[src/rtl/gam_winner_search.sv]
// -----------------------------------------------------------------------------
// gam_winner_search
//   Scans NODE_COUNT weight vectors of one class. For each node it computes the
//   L1 distance to the input vector and tracks the nearest node (win1) and,
//   optionally, the second-nearest node (win2).
//
//   Search flow: IDLE -> SCAN (one weight read per cycle, indices 1..NODE_COUNT)
//   -> DRAIN (last weight arrives) -> DONE (one-cycle done pulse) -> IDLE.
//   done rises NODE_COUNT+2 cycles after the accepting start cycle.
//
//   Optional feature macro: GAM_SECOND_WINNER_EN
//     defined   : win2_idx / win2_dist ports and second-winner tracking exist
//     undefined : only win1 is tracked (win1 behaviour is identical)
//
// Ports
//   clk          in   rising-edge clock
//   rst_n        in   synchronous active-low reset
//   start        in   search request, accepted only in IDLE
//   x            in   input vector, element k at [k*PIXEL_W +: PIXEL_W]
//   node_valid   in   bit i-1 set -> node i takes part in the search
//   node_rd_en   out  weight read strobe
//   node_rd_idx  out  node index being read (1..NODE_COUNT, 0 when idle)
//   node_rd_w    in   weight vector, returned one cycle after node_rd_en
//   busy         out  search in progress (SCAN and DRAIN)
//   done         out  one-cycle completion pulse
//   found        out  at least one valid node was scanned
//   win1_idx/dist out nearest node index and distance
//   win2_idx/dist out second-nearest node index and distance (macro only)
// -----------------------------------------------------------------------------
module gam_winner_search #(
    parameter int NODE_COUNT = 10,
    parameter int VECTOR_LEN = 4,
    parameter int PIXEL_W    = 8,
    localparam int IDX_W     = $clog2(NODE_COUNT + 1),
    localparam int DIST_W    = PIXEL_W + $clog2(VECTOR_LEN) + 1,
    localparam int VEC_W     = VECTOR_LEN * PIXEL_W
) (
    input  logic                  clk,
    input  logic                  rst_n,
    input  logic                  start,
    input  logic [VEC_W-1:0]      x,
    input  logic [NODE_COUNT-1:0] node_valid,
    output logic                  node_rd_en,
    output logic [IDX_W-1:0]      node_rd_idx,
    input  logic [VEC_W-1:0]      node_rd_w,
    output logic                  busy,
    output logic                  done,
    output logic                  found,
    output logic [IDX_W-1:0]      win1_idx,
    output logic [DIST_W-1:0]     win1_dist
`ifdef GAM_SECOND_WINNER_EN
    ,
    output logic [IDX_W-1:0]      win2_idx,
    output logic [DIST_W-1:0]     win2_dist
`endif
);

    localparam logic [1:0] ST_IDLE  = 2'd0;
    localparam logic [1:0] ST_SCAN  = 2'd1;
    localparam logic [1:0] ST_DRAIN = 2'd2;
    localparam logic [1:0] ST_DONE  = 2'd3;

    localparam logic [IDX_W-1:0]  IDX_ZERO = {IDX_W{1'b0}};
    localparam logic [IDX_W-1:0]  IDX_ONE  = IDX_W'(1);
    localparam logic [IDX_W-1:0]  IDX_LAST = IDX_W'(NODE_COUNT);
    localparam logic [DIST_W-1:0] DIST_MAX = {DIST_W{1'b1}};

    // L1 distance; DIST_W leaves a spare bit so VECTOR_LEN*(2^PIXEL_W-1) always fits
    function automatic logic [DIST_W-1:0] l1_dist(input logic [VEC_W-1:0] a,
                                                  input logic [VEC_W-1:0] b);
        logic [DIST_W-1:0]  acc;
        logic [PIXEL_W-1:0] ea;
        logic [PIXEL_W-1:0] eb;
        acc = {DIST_W{1'b0}};
        for (int k = 0; k < VECTOR_LEN; k++) begin
            ea = a[k*PIXEL_W +: PIXEL_W];
            eb = b[k*PIXEL_W +: PIXEL_W];
            if (ea > eb) begin
                acc = acc + DIST_W'(ea - eb);
            end else begin
                acc = acc + DIST_W'(eb - ea);
            end
        end
        return acc;
    endfunction

    logic [1:0]            state_r;
    logic [1:0]            state_nxt_s;
    logic                  accept_s;
    logic                  rd_en_r;
    logic [IDX_W-1:0]      rd_idx_r;
    logic                  busy_r;
    logic                  done_r;
    logic [VEC_W-1:0]      x_lat_r;
    logic [NODE_COUNT-1:0] valid_lat_r;
    logic                  arr_valid_r;
    logic [IDX_W-1:0]      arr_idx_r;
    logic                  hit_s;
    logic [DIST_W-1:0]     dist_s;
    logic                  found_r;
    logic [IDX_W-1:0]      win1_idx_r;
    logic [DIST_W-1:0]     win1_dist_r;
`ifdef GAM_SECOND_WINNER_EN
    logic [IDX_W-1:0]      win2_idx_r;
    logic [DIST_W-1:0]     win2_dist_r;
`endif

    assign accept_s = (state_r == ST_IDLE) && start;

    // Next-state logic of the search sequencer
    always_comb begin
        state_nxt_s = state_r;
        case (state_r)
            ST_IDLE: begin
                if (start) begin
                    state_nxt_s = ST_SCAN;
                end else begin
                    state_nxt_s = ST_IDLE;
                end
            end
            ST_SCAN: begin
                if (rd_idx_r == IDX_LAST) begin
                    state_nxt_s = ST_DRAIN;
                end else begin
                    state_nxt_s = ST_SCAN;
                end
            end
            ST_DRAIN: state_nxt_s = ST_DONE;
            ST_DONE:  state_nxt_s = ST_IDLE;
            default:  state_nxt_s = ST_IDLE;
        endcase
    end

    // Sequencer state plus registered read strobe/index and status flags
    always_ff @(posedge clk) begin
        if (!rst_n) begin
            state_r  <= ST_IDLE;
            rd_en_r  <= 1'b0;
            rd_idx_r <= IDX_ZERO;
            busy_r   <= 1'b0;
            done_r   <= 1'b0;
        end else begin
            state_r <= state_nxt_s;
            rd_en_r <= (state_nxt_s == ST_SCAN);
            busy_r  <= (state_nxt_s == ST_SCAN) || (state_nxt_s == ST_DRAIN);
            done_r  <= (state_nxt_s == ST_DONE);
            if (accept_s) begin
                rd_idx_r <= IDX_ONE;
            end else if ((state_r == ST_SCAN) && (rd_idx_r != IDX_LAST)) begin
                rd_idx_r <= rd_idx_r + IDX_ONE;
            end else begin
                rd_idx_r <= IDX_ZERO;
            end
        end
    end

    // Capture x and node_valid on the accepting start so later changes are ignored
    always_ff @(posedge clk) begin
        if (!rst_n) begin
            x_lat_r     <= {VEC_W{1'b0}};
            valid_lat_r <= {NODE_COUNT{1'b0}};
        end else if (accept_s) begin
            x_lat_r     <= x;
            valid_lat_r <= node_valid;
        end
    end

    // Track which node's weight is arriving on node_rd_w this cycle
    always_ff @(posedge clk) begin
        if (!rst_n) begin
            arr_valid_r <= 1'b0;
            arr_idx_r   <= IDX_ZERO;
        end else begin
            arr_valid_r <= rd_en_r;
            arr_idx_r   <= rd_idx_r;
        end
    end

    // Arriving node takes part only if its latched valid bit is set
    always_comb begin
        hit_s = 1'b0;
        for (int i = 0; i < NODE_COUNT; i++) begin
            hit_s = hit_s | (arr_valid_r & valid_lat_r[i] & (arr_idx_r == IDX_W'(i + 1)));
        end
    end

    assign dist_s = l1_dist(x_lat_r, node_rd_w);

    // Winner insertion; strict less-than keeps the lower index on ties
    always_ff @(posedge clk) begin
        if (!rst_n || accept_s) begin
            found_r     <= 1'b0;
            win1_idx_r  <= IDX_ZERO;
            win1_dist_r <= DIST_MAX;
`ifdef GAM_SECOND_WINNER_EN
            win2_idx_r  <= IDX_ZERO;
            win2_dist_r <= DIST_MAX;
`endif
        end else if (hit_s) begin
            found_r <= 1'b1;
            if (dist_s < win1_dist_r) begin
`ifdef GAM_SECOND_WINNER_EN
                win2_idx_r  <= win1_idx_r;
                win2_dist_r <= win1_dist_r;
`endif
                win1_idx_r  <= arr_idx_r;
                win1_dist_r <= dist_s;
            end
`ifdef GAM_SECOND_WINNER_EN
            else if (dist_s < win2_dist_r) begin
                win2_idx_r  <= arr_idx_r;
                win2_dist_r <= dist_s;
            end
`endif
        end
    end

    assign node_rd_en  = rd_en_r;
    assign node_rd_idx = rd_idx_r;
    assign busy        = busy_r;
    assign done        = done_r;
    assign found       = found_r;
    assign win1_idx    = win1_idx_r;
    assign win1_dist   = win1_dist_r;
`ifdef GAM_SECOND_WINNER_EN
    assign win2_idx    = win2_idx_r;
    assign win2_dist   = win2_dist_r;
`endif

endmodule

[config.mk]
export PLATFORM = ihp-sg13g2
export DESIGN_NAME = gam_winner_search
export DESIGN_NICKNAME = d
export VERILOG_FILES = /design/src/rtl/gam_winner_search.sv
export SDC_FILE = /design/constraint.sdc
export NUM_CORES = 1
export LEC_CHECK = 0
export BUFFER_PORTS_ARGS = -buffer_cell sg13g2_buf_2
export CAP_MARGIN = 10
export CORE_MARGIN = 25
export CORE_UTILIZATION = 55
export DETAILED_ROUTE_END_ITERATION = 12
export GPL_TIMING_DRIVEN = 0
export PLACE_DENSITY_LB_ADDON = 0.1
export SYNTH_ARGS = -nofsm -noshare
export SYNTH_HDL_FRONTEND = slang
export SYNTH_SLANG_ARGS = --single-unit
[constraint.sdc]
create_clock -name clk -period 4.15 [get_ports clk]
set_clock_uncertainty 0.1 [all_clocks]
set_input_delay 0.83 -clock clk [delete_from_list [all_inputs] [get_ports clk]]
set_output_delay 0.83 -clock clk [all_outputs]
set_load 0.005 [all_outputs]
# Yosys cells after proc, flatten, opt, wreduce, memory -nomap -nowiden
# Cells that the tools add are included.
word_totals:
  register_bits: 72
  inputBits: 77
classes:
  n_addsub: 15
  magnitude_cmp: 5
  n_eq_ne: 18
  n_mux: 9
  n_bitwise: 31
  reduce_logical: 8
ops:
  columns: ["op", "n"]
  rows:
  - ["$sub A8 B8 Y9", 8]
  - ["$add A11 B11 Y11", 6]
  - ["$mux W11", 4]
  - ["$gt A8 B8 Y1", 4]
  - ["$and A1 B1 Y1", 20]
  - ["$eq A4 B3 Y1 const B", 4]
  - ["$eq A4 B4 Y1 const B", 4]
  - ["$lt A11 B11 Y1", 1]
  - ["$or A1 B1 Y1", 9]
  - ["$eq A2 B2 Y1 const B", 4]
  - ["$eq A4 B2 Y1 const B", 2]
  - ["$pmux W2 S4", 1]
  - ["$add A4 B1 Y4 const B", 1]
  - ["$eq A2 B1 Y1 const B", 2]
  - ["$eq A4 B1 Y1 const B", 1]
  - ["$ne A4 B4 Y1 const B", 1]
  - ["$mux W1", 3]
  - ["$reduce_or A3 Y1", 1]
  - ["$logic_and A1 B1 Y1", 2]
  - ["$logic_not A2 Y1", 1]
  - ["$logic_or A1 B1 Y1", 2]
  - ["$mux W2", 1]
  - ["$not A1 Y1", 2]
  - ["$reduce_and A2 Y1", 1]
  - ["$logic_not A1 Y1", 1]

# Depth between registers and ports, before layout
# Gate-level depths: netlist (run 1).
depth:
  word_depth: 12
  ltp_mapped: 30
  ltp_nobuf: 22

# Worst setup path before layout (run 1)
# Ideal clock, no wire load.
synth_path:
  path_kind: "input -> register"
  startpoint: "input node_rd_w[15]"
  endpoint: "register win1_dist_r[3] (netlist: win1_dist[3])"
  t_arrival_ns: 4.329
  required_ns: 3.932
  slack_ns: -0.397
  cell_stages: 26
  cell_sequence: "buf_2 -> xor2_1 -> or4_1 -> nand2b_1 -> a21o_1 -> buf_4 -> and2_2 -> buf_8 -> mux2_2 -> a221oi_1 -> xnor2_1 -> nor3_1 -> nor3_1 -> nand4_1 -> nand3b_1 -> xor2_1 -> xnor2_1 -> xnor2_1 -> xnor2_1 -> xnor2_1 -> a221oi_1 -> o21ai_1 -> nor4_2 -> nor2_2 -> buf_8 -> mux2_1"
synth_between:
  elab_chain_len: 9
  elab_cells_between_ends: 14
  classes_between: "8 x add/sub; 2 x order compare; 3 x mux; 1 x reduce/logical"
synth_lines:
  columns: ["item", "line_no", "text"]
  rows:
  - ["start: declaration", "45", "input logic [VEC_W-1:0] node_rd_w,"]
  - ["$sub A8 B8 Y9, on equally long branches", "81, 79", null]
  - ["$add A11 B11 Y11, on equally long branches", "81, 79", null]
  - ["$mux W11 *", "78", "if (ea > eb) begin"]
  - ["$add A11 B11 Y11, on equally long branches", "81, 79", null]
  - ["$mux W11 *", "78", null]
  - ["$add A11 B11 Y11, on equally long branches", "81, 79", null]
  - ["$mux W11 *", "78", null]
  - ["$lt A11 B11 Y1", "201", "if (dist_s < win1_dist_r) begin"]
  - ["$reduce_and A2 Y1 (no line)", null, null]
  - ["end signal: assignment", "207", "win1_dist_r <= dist_s;"]
  - ["end: declaration", "102", "logic [DIST_W-1:0] win1_dist_r;"]
# Every way passes the cells marked *; elsewhere a longest branch is shown, timed or not.
# A chain may end at the register's enable or synchronous reset.

# Worst setup path in the final report (run 1)
layout_path:
  startpoint: "input node_rd_w[16]"
  endpoint: "register win1_idx_r[1] (netlist: win1_idx[1])"
layout_between:
  elab_chain_len: 7
  elab_cells_between_ends: 11
  classes_between: "6 x add/sub; 2 x order compare; 2 x mux; 1 x reduce/logical"
layout_lines:
  columns: ["item", "line_no", "text"]
  rows:
  - ["$sub A8 B8 Y9, on equally long branches", "81, 79", null]
  - ["$add A11 B11 Y11, on equally long branches", "81, 79", null]
  - ["$mux W11 *", "78", null]
  - ["$add A11 B11 Y11, on equally long branches", "81, 79", null]
  - ["$mux W11 *", "78", null]
  - ["$lt A11 B11 Y1 *", "201", null]
  - ["$reduce_and A2 Y1 (no line) *", null, null]
  - ["end signal: assignment", "206", "win1_idx_r <= arr_idx_r;"]
  - ["end: declaration", "101", "logic [IDX_W-1:0] win1_idx_r;"]
# Marked as above.

==> flow_summary.yaml, run 1 <==
run_status:
  outcome: "finished with violations"
  violations: "max-fanout violations, negative setup slack"
detailed_routing:
  drcViolationCount: 0
  drt_first_iter_violations: 562
  first_pass_iters: 5
  wl_per_cell_um: 22.8
  wirelength_um: 33000
  drtAntennaViolNets: 0
  drt-vias-per-instance: 6.08
  via_count: 8800
synthesis:
  yosys-top-cells-area: "dfrbpq_1 (26%), xnor2_1 (6.3%), o21ai_1 (5.8%), a21oi_1 (4.9%), a22oi_1 (4.6%)"
  synth_xor_area_frac: 0.0923
  synth_commonest_cells: "o21ai_1 (88), inv_1 (84), nand2_1 (81), nor2_1 (79), a21oi_1 (74)"
  seq_area_frac_synth: 0.258
  muxShareOfSynthArea: 0.0404
  yosys.area.top_type: "dfrbpq_1"
  netlist_area_um2: 13700
  synth-simple-area-share: 0.302
  synth-seq-cells: 72
  synth_compound_area_frac: 0.218
  synth_top_area_share: 0.258
  postSynthCellCount: 1092
  yosysWarnings: 1
  avgSynthCellArea_um2: 12.5
  synthMostInstantiatedCell: "o21ai_1"
  synth_comb_area_leader: "simple AND/OR/NAND/NOR gates"
  yosysUniqueCellTypes: 43
  ys.flop_type: "dfrbpq_1"
floorplanning:
  ios: 100
  dieArea_um2: 43200
  core-area_um2: 24300
  n_tap_cell: 0
  dieHeight_um: 208
  num_rows: 41
  dieWidth_um: 208
  initial_core_util: 0.563
clock_tree:
  cts.clk_slew.worst_paths_ns: 0.03
  cts_tree: "built"
  cts_sinks: 72
  cts_buffers: 17
  htree_num_levels: 4
  clockBufferDepth: 2
  hold_buffers: 0
  cts_root_buf: "buf_8"
  insertion_delay_ns: 0.30
min_path:
  hold_depth: 1
  worstHoldEndpoint: "arr_valid_r$_SDFF_PN0_"
  hp-class: "reg2reg"
  hold_start: "node_rd_en$_SDFF_PN0_"
sta:
  timing.fmax_ghz: 0.221
  maxSlewViolCount: 0
  period_minus_slack_ns: 4.53
  rsz0062_at_grt: "yes"
  worst_pin_slew_ns: 0.333
  holdWs_ns: 0.172
  fin_crit_sh: 1.09
  setup_violations: 13
  drv_fanout: 1
  hold_viol: 0
  max_slew_margin: 0.867
  worst_slack_ns: -0.382
grt:
  grt_pass1_vias: 8426
  grt_overflow: 0
  grt_use_metal4: 0.00393
  grt_pass1_wl_um: 51500
  grt_max_degree: 17
  grt.busiest_layer: "Metal2"
  grt_use_metal3: 0.154
  antenna_found_initial: 0
  grt_util_metal2: 0.257
  grt.total_usage: 0.101
cells_and_area:
  drive_gt1_frac: 0.148
  num_antenna_cells: 0
  finalInstanceArea_um2: 17400
  nets: 1518
  syn2layout_area_growth_pct: 26.8
placement:
  portBuffers: 84
  place_ws_ns: -1.39
  hpwl_um: 24000
  gp_congestion: 0.522
  place_area_um2: 15100
setup_path:
  cpMostUsedCell: "buf_1"
  worstSetupStartpointType: "input pin"
  reg2reg_from: "x_lat_r[17]$_SDFFE_PN0P_"
  crit_buf_inv: 15
  r2r_cells: 36
  path_depth: 35
  cpLargestDelayFamily: "buffers and inverters"
  cp_max_fo: 8
  end_kind: "flip-flop"
  r2r-end: "win1_idx[1]$_SDFFE_PP0P_"
  crit_required_ns: 4.22
  worst_ep_arrival_time_ns: 4.61
  crit_type: "in2reg"
  critPathMaxStageDelay_ns: 0.21
  cpMaxStageDelayCell: "or4_1"
  r2r_setup_slack_ns: -0.19
  cp-startpoint: "node_rd_w[16]"
power:
  ir_worst_vdd_uv: 10000
  power_density_nw_per_um2: 223
  p_leak_nw: 530
run:
  max_cap_violations: 0
[worst max path at each step]
stage                                endpoint  slack (ns)
CTS                  win1_idx[1]$_SDFFE_PP0P_       -0.15
finish               win1_idx[1]$_SDFFE_PP0P_       -0.38
global route         win1_idx[1]$_SDFFE_PP0P_       -0.62
global placement    win1_dist[1]$_SDFFE_PP1P_       -1.00
detailed placement   win1_idx[2]$_SDFFE_PP0P_       -1.39
floorplan           win1_dist[3]$_SDFFE_PP1P_       -0.37
[metrics by stage]
stage / power [mW] / std cells / util / TNS [ns]
after floorplan: 2.26 / 1163 / - / -4.51
after global placement: 2.55 / 1247 / 0.615 / -12.82
after detailed placement: 2.60 / 1272 / 0.623 / -16.84
after CTS: 3.75 / 1421 / 0.703 / -1.64
after global routing: 4.10 / 1447 / 0.714 / -7.57
final: 3.88 / 1447 / 0.714 / -4.75
[cell usage in the layout (no fill, tap or decap), types with 6 or more instances in the layout]
master,instances
buf_16,19
nand3b_1,15
nor3_1,28
buf_8,9
and3_1,8
nor2b_2,10
nor2_1,75
buf_2,120
or4_1,7
buf_4,9
xor2_1,28
nand4_1,25
o21ai_1,88
buf_1,201
or2_1,18
inv_1,92
nor2b_1,32
mux2_1,22
nand3_1,40
dfrbpq_1,72
nor4_1,7
a21oi_1,63
a21o_1,32
xnor2_1,59
mux2_2,6
a21oi_2,16
tiehi,72
nand2b_1,44
a22oi_1,58
a221oi_1,25
nor2_2,6
nand2_1,80
and2_1,26
or3_1,9
and4_1,6
[flip-flops by register name, indices dropped and copies added, names as in the netlist, 2 cells and up]
name,flops
valid_lat_r,10
state_r,2
arr_idx_r,4
x_lat_r,32
node_rd_idx,4
win1_idx,4
win1_dist,11
[final cells by class]
type / count / area (um^2)
fill: 1256 / 6970
clock inverter: 8 / 43.5
inverter: 84 / 457
sequential: 72 / 3530
timing repair buffer: 272 / 2330
clock buffer: 17 / 749
buffer: 69 / 677
tie: 72 / 523
multi-input combinational: 853 / 9050
[per-layer routing]
metal | wire length, um | part of all wire
Metal2 | 16800 | 0.51
Metal3 | 13900 | 0.42
Metal4 | 2340 | 0.071
Metal5 | 9 | 0.00027
[power breakdown]
| group | internal (mW) | switching [mW] |
|---|---|---|
| Sequential | 0.961 | 0.0136 |
| Combinational | 0.929 | 1.12 |
| Clock | 0.582 | 0.268 |
| Total | 2.47 | 1.40 |
[kinds of logic (layout without fill, tap and decap cells)]
kind of cell / after synthesis / count (layout)
simple gates: 452 / 452
compound gates: 285 / 285
buf+inv: 166 / 450
xor+xnor: 87 / 87
flops: 72 / 72
mux: 29 / 29
other cells: 1 / 72
[what timing repair did]
action	CTS	global route
endpoints found under the setup margin	14	14
gates cloned	0	0
setup buffers	140	28
pin swaps	84	35
resized for setup	51	16
Note: power is estimated with default switching activity, not from simulation.
==> run 2, diff against run 1 <==
ABC_AREA = 1   (was not set)
CORE_UTILIZATION = 54   (was 55)
==> run 2 against run 1 <==
Compared with the run above: the flow finishes with violations (max-fanout violations); count of clock-buffer cells in the layout unchanged; die area decreased by 10%; critical path depth increased by 7; largest cell class unchanged.
==> flow_summary.yaml, run 2 <==
cells_and_area:
  final_cell_mix: "nand2_1 (175), inv_1 (172), nand3_1 (147)"
  largest_reg_flops: 32
  postLayoutCoreUtil: 0.702
  final_cells: 1303
  num_antenna_cells: 0
  largest-register: "x_lat_r"
  layout_commonest_cell: "nand2_1"
  nets: 1374
  syn2layout_area_growth_pct: 26.5
  drive_gt1_frac: 0.222
  finalInstanceArea_um2: 14800
power:
  ir_worst_vdd_uv: 3840
  p_leak_nw: 472
  power_density_nw_per_um2: 208
clock_tree:
  insertion_delay_ns: 0.30
  cts_root_buf: "buf_8"
  cts_sinks: 72
  cts_tree: "built"
  htree_num_levels: 4
  cts_buffers: 17
  hold_buffers: 0
  cts.clk_slew.worst_paths_ns: 0.03
  clockBufferDepth: 2
placement:
  gp_congestion: 0.533
  placed_cells: 1228
  hpwl_um: 20600
  place_area_um2: 13200
  portBuffers: 98
floorplanning:
  dieArea_um2: 38800
  dieWidth_um: 197
  initial_core_util: 0.555
  n_tap_cell: 0
  num_rows: 38
  core-area_um2: 21000
  ios: 100
  dieHeight_um: 197
setup_path:
  critPathMaxStageDelay_ns: 0.19
  cp_max_fo: 8
  end_kind: "flip-flop"
  worst_ep_arrival_time_ns: 4.14
  reg2reg_from: "x_lat_r[10]$_SDFFE_PN0P_"
  worstSetupStartpointType: "input pin"
  crit_required_ns: 4.22
  cpMaxStageDelayCell: "nand3_1"
  cpMostUsedCell: "nand2_2"
  crit_type: "in2reg"
  r2r-end: "win1_dist[5]$_SDFFE_PP1P_"
  r2r_setup_slack_ns: 0.47
  r2r_cells: 43
min_path:
  hp-class: "reg2reg"
  hold_depth: 2
  worstHoldEndpoint: "arr_valid_r$_SDFF_PN0_"
  hold_start: "node_rd_en$_SDFF_PN0_"
synthesis:
  postSynthCellCount: 1038
  avgSynthCellArea_um2: 11.2
  netlist_area_um2: 11700
  yosys.area.top_type: "dfrbpq_1"
  ys.flop_type: "dfrbpq_1"
  synthMostInstantiatedCell: "nand2_1"
  yosys-top-cells-area: "dfrbpq_1 (30%), nand2_1 (13%), nand3_1 (11%), inv_1 (7.6%), nand2_2 (6.7%)"
  yosysUniqueCellTypes: 32
  synth_commonest_cells: "nand2_1 (208), inv_1 (164), nand3_1 (147), o21ai_1 (83)"
  seq_area_frac_synth: 0.302
  yosysWarnings: 1
  synth_top_area_share: 0.302
  synth-seq-cells: 72
detailed_routing:
  drcViolationCount: 0
  wl_metal2_um: 13700
  drt-vias-per-instance: 5.30
  first_pass_iters: 4
  wirelength_um: 25800
  wl_per_cell_um: 19.8
  dr_wl_metal3_um: 11100
  drt_first_iter_violations: 368
  dr_wl_metal4_um: 959
  via_count: 6909
  top_layer_used: "Metal5"
  drtAntennaViolNets: 0
sta:
  period_minus_slack_ns: 4.07
  worst_pin_slew_ns: 0.354
  fin_crit_sh: 0.981
  setup_violations: 0
  rsz0062_at_grt: "yes"
  setup_tns_ns: 0
  drv_fanout: 1
  maxSlewViolCount: 0
  max_slew_margin: 0.859
  hold_viol: 0
  timing.fmax_ghz: 0.246
  holdWs_ns: 0.173
grt:
  grt_pass1_vias: 6656
  grt_pass1_wl_um: 39700
  grt_max_degree: 17
  grt.total_usage: 0.0874
  antenna_found_initial: 0
  grt_overflow: 0
run:
  max_cap_violations: 0
run_status:
  outcome: "finished with violations"
  violations: "max-fanout violations"
==> run 2: cell count changes in the layout (fill, tap and decap cells not counted), moves of 58 or more <==
| cell | previous run | this run |
|---|---|---|
| buf_1 | 201 | 76 |
| nand2_2 | 2 | 105 |
| nand3_1 | 40 | 147 |
| inv_1 | 92 | 172 |
| nand2_1 | 80 | 175 |
| a22oi_1 | 58 | 0 |
==> run 2: cells by family after synthesis <==
logic type / count (synthesis) / synth area share
AO/OA/AOI/OAI: 155 / 0.122
XOR/XNOR: 42 / 0.0522
other: 1 / 0.000622
buffers and inverters: 198 / 0.106
flip-flops: 72 / 0.302
AND/OR/NAND/NOR: 570 / 0.417
==> run 2: cell type report <==
class	instances	area, um^2
Buffer	22	241
Clock buffer	17	749
Clock inverter	8	43.5
Fill cell	1126	6260
Inverter	175	983
Multi-Input combinational cell	767	7120
Sequential cell	72	3530
Tie cell	72	523
Timing Repair Buffer	170	1580
==> run 2: stage by stage <==
step / setup slack [ns] / power, mW
after detailed placement: -0.595 / 2.11
after global placement: -0.134 / 2.07
after global routing: -0.194 / 3.26
after floorplan: 0.439 / 1.89
final: 0.0794 / 3.06
after CTS: 0.000503 / 2.96
==> run 2: critical path: cells and delay by family <==
| kind | cells | cell delay (ns) |
|---|---|---|
| AOI/OAI and AO/OA | 1 | 0.10 |
| xor gates and xnor gates | 1 | 0.12 |
| and+or+nand+nor | 34 | 2.55 |
| buffers and inverters | 6 | 0.54 |
==> run 2: worst max path at each step <==
| stage | to | start | slack, ns | cells after the start |
|---|---|---|---|---|
| global route | win1_dist[10]$_SDFFE_PP1P_ | node_rd_w[13] | -0.19 | 43 |
| CTS | win1_dist[0]$_SDFFE_PP1P_ | node_rd_w[2] | 0.0005 | 44 |
| global placement | win1_dist[4]$_SDFFE_PP1P_ | node_rd_w[3] | -0.13 | 43 |
| floorplan | win1_dist[10]$_SDFFE_PP1P_ | node_rd_w[13] | 0.44 | 40 |
| finish | win1_dist[5]$_SDFFE_PP1P_ | node_rd_w[14] | 0.08 | 42 |
| detailed placement | win1_dist[10]$_SDFFE_PP1P_ | node_rd_w[3] | -0.60 | 44 |
==> run 2: metal layers <==
metal / vias to the layer above / global-route usage
Metal3: 178 / 0.141
Metal1: 3792 / -
Metal2: 2934 / 0.216
Metal4: 5 / 0
Metal5: - / 0
==> run 2: power by group <==
| part | internal, mW | switching [mW] |
|---|---|---|
| clock | 0.582 | 0.253 |
| sequential | 0.963 | 0.0107 |
| combinational | 0.460 | 0.796 |
| total | 2.01 | 1.06 |
==> run 2: timing repair <==
action | CTS | global route
resized for setup | 7 | 67
pin swaps | 5 | 44
setup buffers | 3 | 48
endpoints found under the setup margin | 15 | 15
==> run 3, diff against run 2 <==
CORE_ASPECT_RATIO = 0.8   (was not set)
==> run 3 against run 2 <==
Compared with the run above: the run still ends with max-fanout violations unresolved; wire length rose by 1.2%; global-route usage rose by 0.18 points; die area rose by 0.24%; power fell by 0.60%; critical endpoint is now win1_dist[10]$_SDFFE_PP1P_; largest power group unchanged.
==> flow_summary.yaml, run 3 (synthesis results as in run 2) <==
setup_path:
  crit_buf_inv: 9
  critPathMaxStageDelay_ns: 0.12
  worstSetupStartpointType: "input pin"
  worst_ep_arrival_time_ns: 4.09
  cp_max_fo: 8
  cpMostUsedCell: "nand2_2"
  end_kind: "flip-flop"
  r2r_cells: 44
  path_depth: 45
  cpLargestDelayFamily: "simple AND/OR/NAND/NOR gates"
  cpMaxStageDelayCell: "buf_2"
  crit_type: "in2reg"
  crit_required_ns: 4.23
power:
  power_density_nw_per_um2: 208
  seqPwrFrac: 0.320
  pwr-share-clk: 0.274
  power_frac_comb: 0.406
  ir_worst_vdd_uv: 12200
  p_sw_mw: 1.05
  swShare: 0.345
  internal_power_mw: 2.00
  power.total_mw: 3.05
  p_leak_nw: 474
cells_and_area:
  largest-register: "x_lat_r"
  nets: 1374
  final_cell_mix: "nand2_1 (182), inv_1 (170), nand3_1 (147)"
  num_antenna_cells: 0
  syn2layout_area_growth_pct: 25.2
  fillCellCount: 1140
  largest_reg_flops: 32
  multi_input_area_um2: 7060
  drive_gt1_frac: 0.215
  layout_commonest_cell: "nand2_1"
  seqCellArea_um2: 3530
sta:
  worst_pin_slew_ns: 0.374
  drv_fanout: 1
  setup_violations: 0
  max_slew_margin: 0.851
  timing.fmax_ghz: 0.249
  setup_tns_ns: 0
  maxSlewViolCount: 0
  hold_viol: 0
  period_minus_slack_ns: 4.01
  fin_crit_sh: 0.966
  worst_slack_ns: 0.140
clock_tree:
  cts.clk_slew.worst_paths_ns: 0.03
  cts_buffers: 17
  clockBufferDepth: 2
  htree_num_levels: 4
  cts_root_buf: "buf_8"
  insertion_delay_ns: 0.30
  cts_sinks: 72
  hold_buffers: 0
  cts_tree: "built"
grt:
  grt_pass1_vias: 6809
  grt_overflow: 0
  grt_max_degree: 17
  grt_pass1_wl_um: 40500
  antenna_found_initial: 0
  grt.total_usage: 0.0893
detailed_routing:
  drt-vias-per-instance: 5.28
  via_count: 6878
  wl_per_cell_um: 20.1
  drcViolationCount: 0
  wirelength_um: 26100
  drt_first_iter_violations: 387
  first_pass_iters: 4
  drtAntennaViolNets: 0
placement:
  portBuffers: 98
  gp_congestion: 0.509
  place_ws_ns: -0.638
  hpwl_um: 21400
min_path:
  hold_depth: 2
  hp-class: "reg2reg"
floorplanning:
  n_tap_cell: 0
  initial_core_util: 0.555
  dieWidth_um: 214
  ios: 100
  dieArea_um2: 38900
  core-area_um2: 21000
  num_rows: 34
  dieHeight_um: 182
run:
  max_cap_violations: 0
run_status:
  violations: "max-fanout violations"
  outcome: "finished with violations"
[run 3: metrics by stage]
stage                     utilization  hold WS, ns  std cells  instance area [um^2]
final                           0.695        0.176       1303                 14600
after global routing            0.695        0.192       1303                 14600
after CTS                       0.670        0.176       1260                 14100
after detailed placement        0.629        0.166       1228                 13200
after global placement          0.622        0.164       1207                 13100
after floorplan                     -        0.159       1109                 12200
[run 3: worst reg2reg max path, delay by kind of cell, from the launching register on]
kind	cells	stage delay, ns
AO/OA/AOI/OAI	1	0.10
XOR/XNOR	2	0.21
buffers and inverters	8	0.67
flip-flops	1	0.19
AND/OR/NAND/NOR	33	2.21
[run 3: path summary, 6_finish.rpt]
check	start	end	slack, ns
worst max-delay path	node_rd_w[2]	win1_dist[10]$_SDFFE_PP1P_	0.14
worst min-delay path	node_rd_en$_SDFF_PN0_	arr_valid_r$_SDFF_PN0_	0.18
worst max register to register	x_lat_r[2]$_SDFFE_PN0P_	win1_dist[10]$_SDFFE_PP1P_	0.52
worst min register to register	node_rd_en$_SDFF_PN0_	arr_valid_r$_SDFF_PN0_	0.18
[run 3: area by class of cell]
cell class | instances | share of cell area
Sequential cell | 72 | 0.241
Buffer | 23 | 0.0171
Inverter | 175 | 0.0675
Tie cell | 72 | 0.0358
Timing Repair Buffer | 169 | 0.101
Clock buffer | 17 | 0.0513
Clock inverter | 8 | 0.00298
Multi-Input combinational cell | 767 | 0.483
[run 3: per-layer routing]
metal   up-vias  track usage  routed length, um
Metal1     3788            -                  -
Metal2     2949        0.208              13500
Metal3      141        0.154              12000
Metal4        0            0                725
Metal5        -            0                  0
[run 3: power by group through the flow]
stage	logic (mW)	registers (mW)	clock network (mW)
after CTS	1.14	0.973	0.847
after global placement	1.09	0.980	0
after floorplan	0.907	0.979	0
final	1.24	0.974	0.834
after detailed placement	1.13	0.981	0
after global routing	1.38	0.976	0.880
[run 3: timing repair]
action	4_1_cts	5_1_grt
resized for setup	7	50
endpoints found under the setup margin	15	15
setup buffers	7	43
pin swaps	5	44
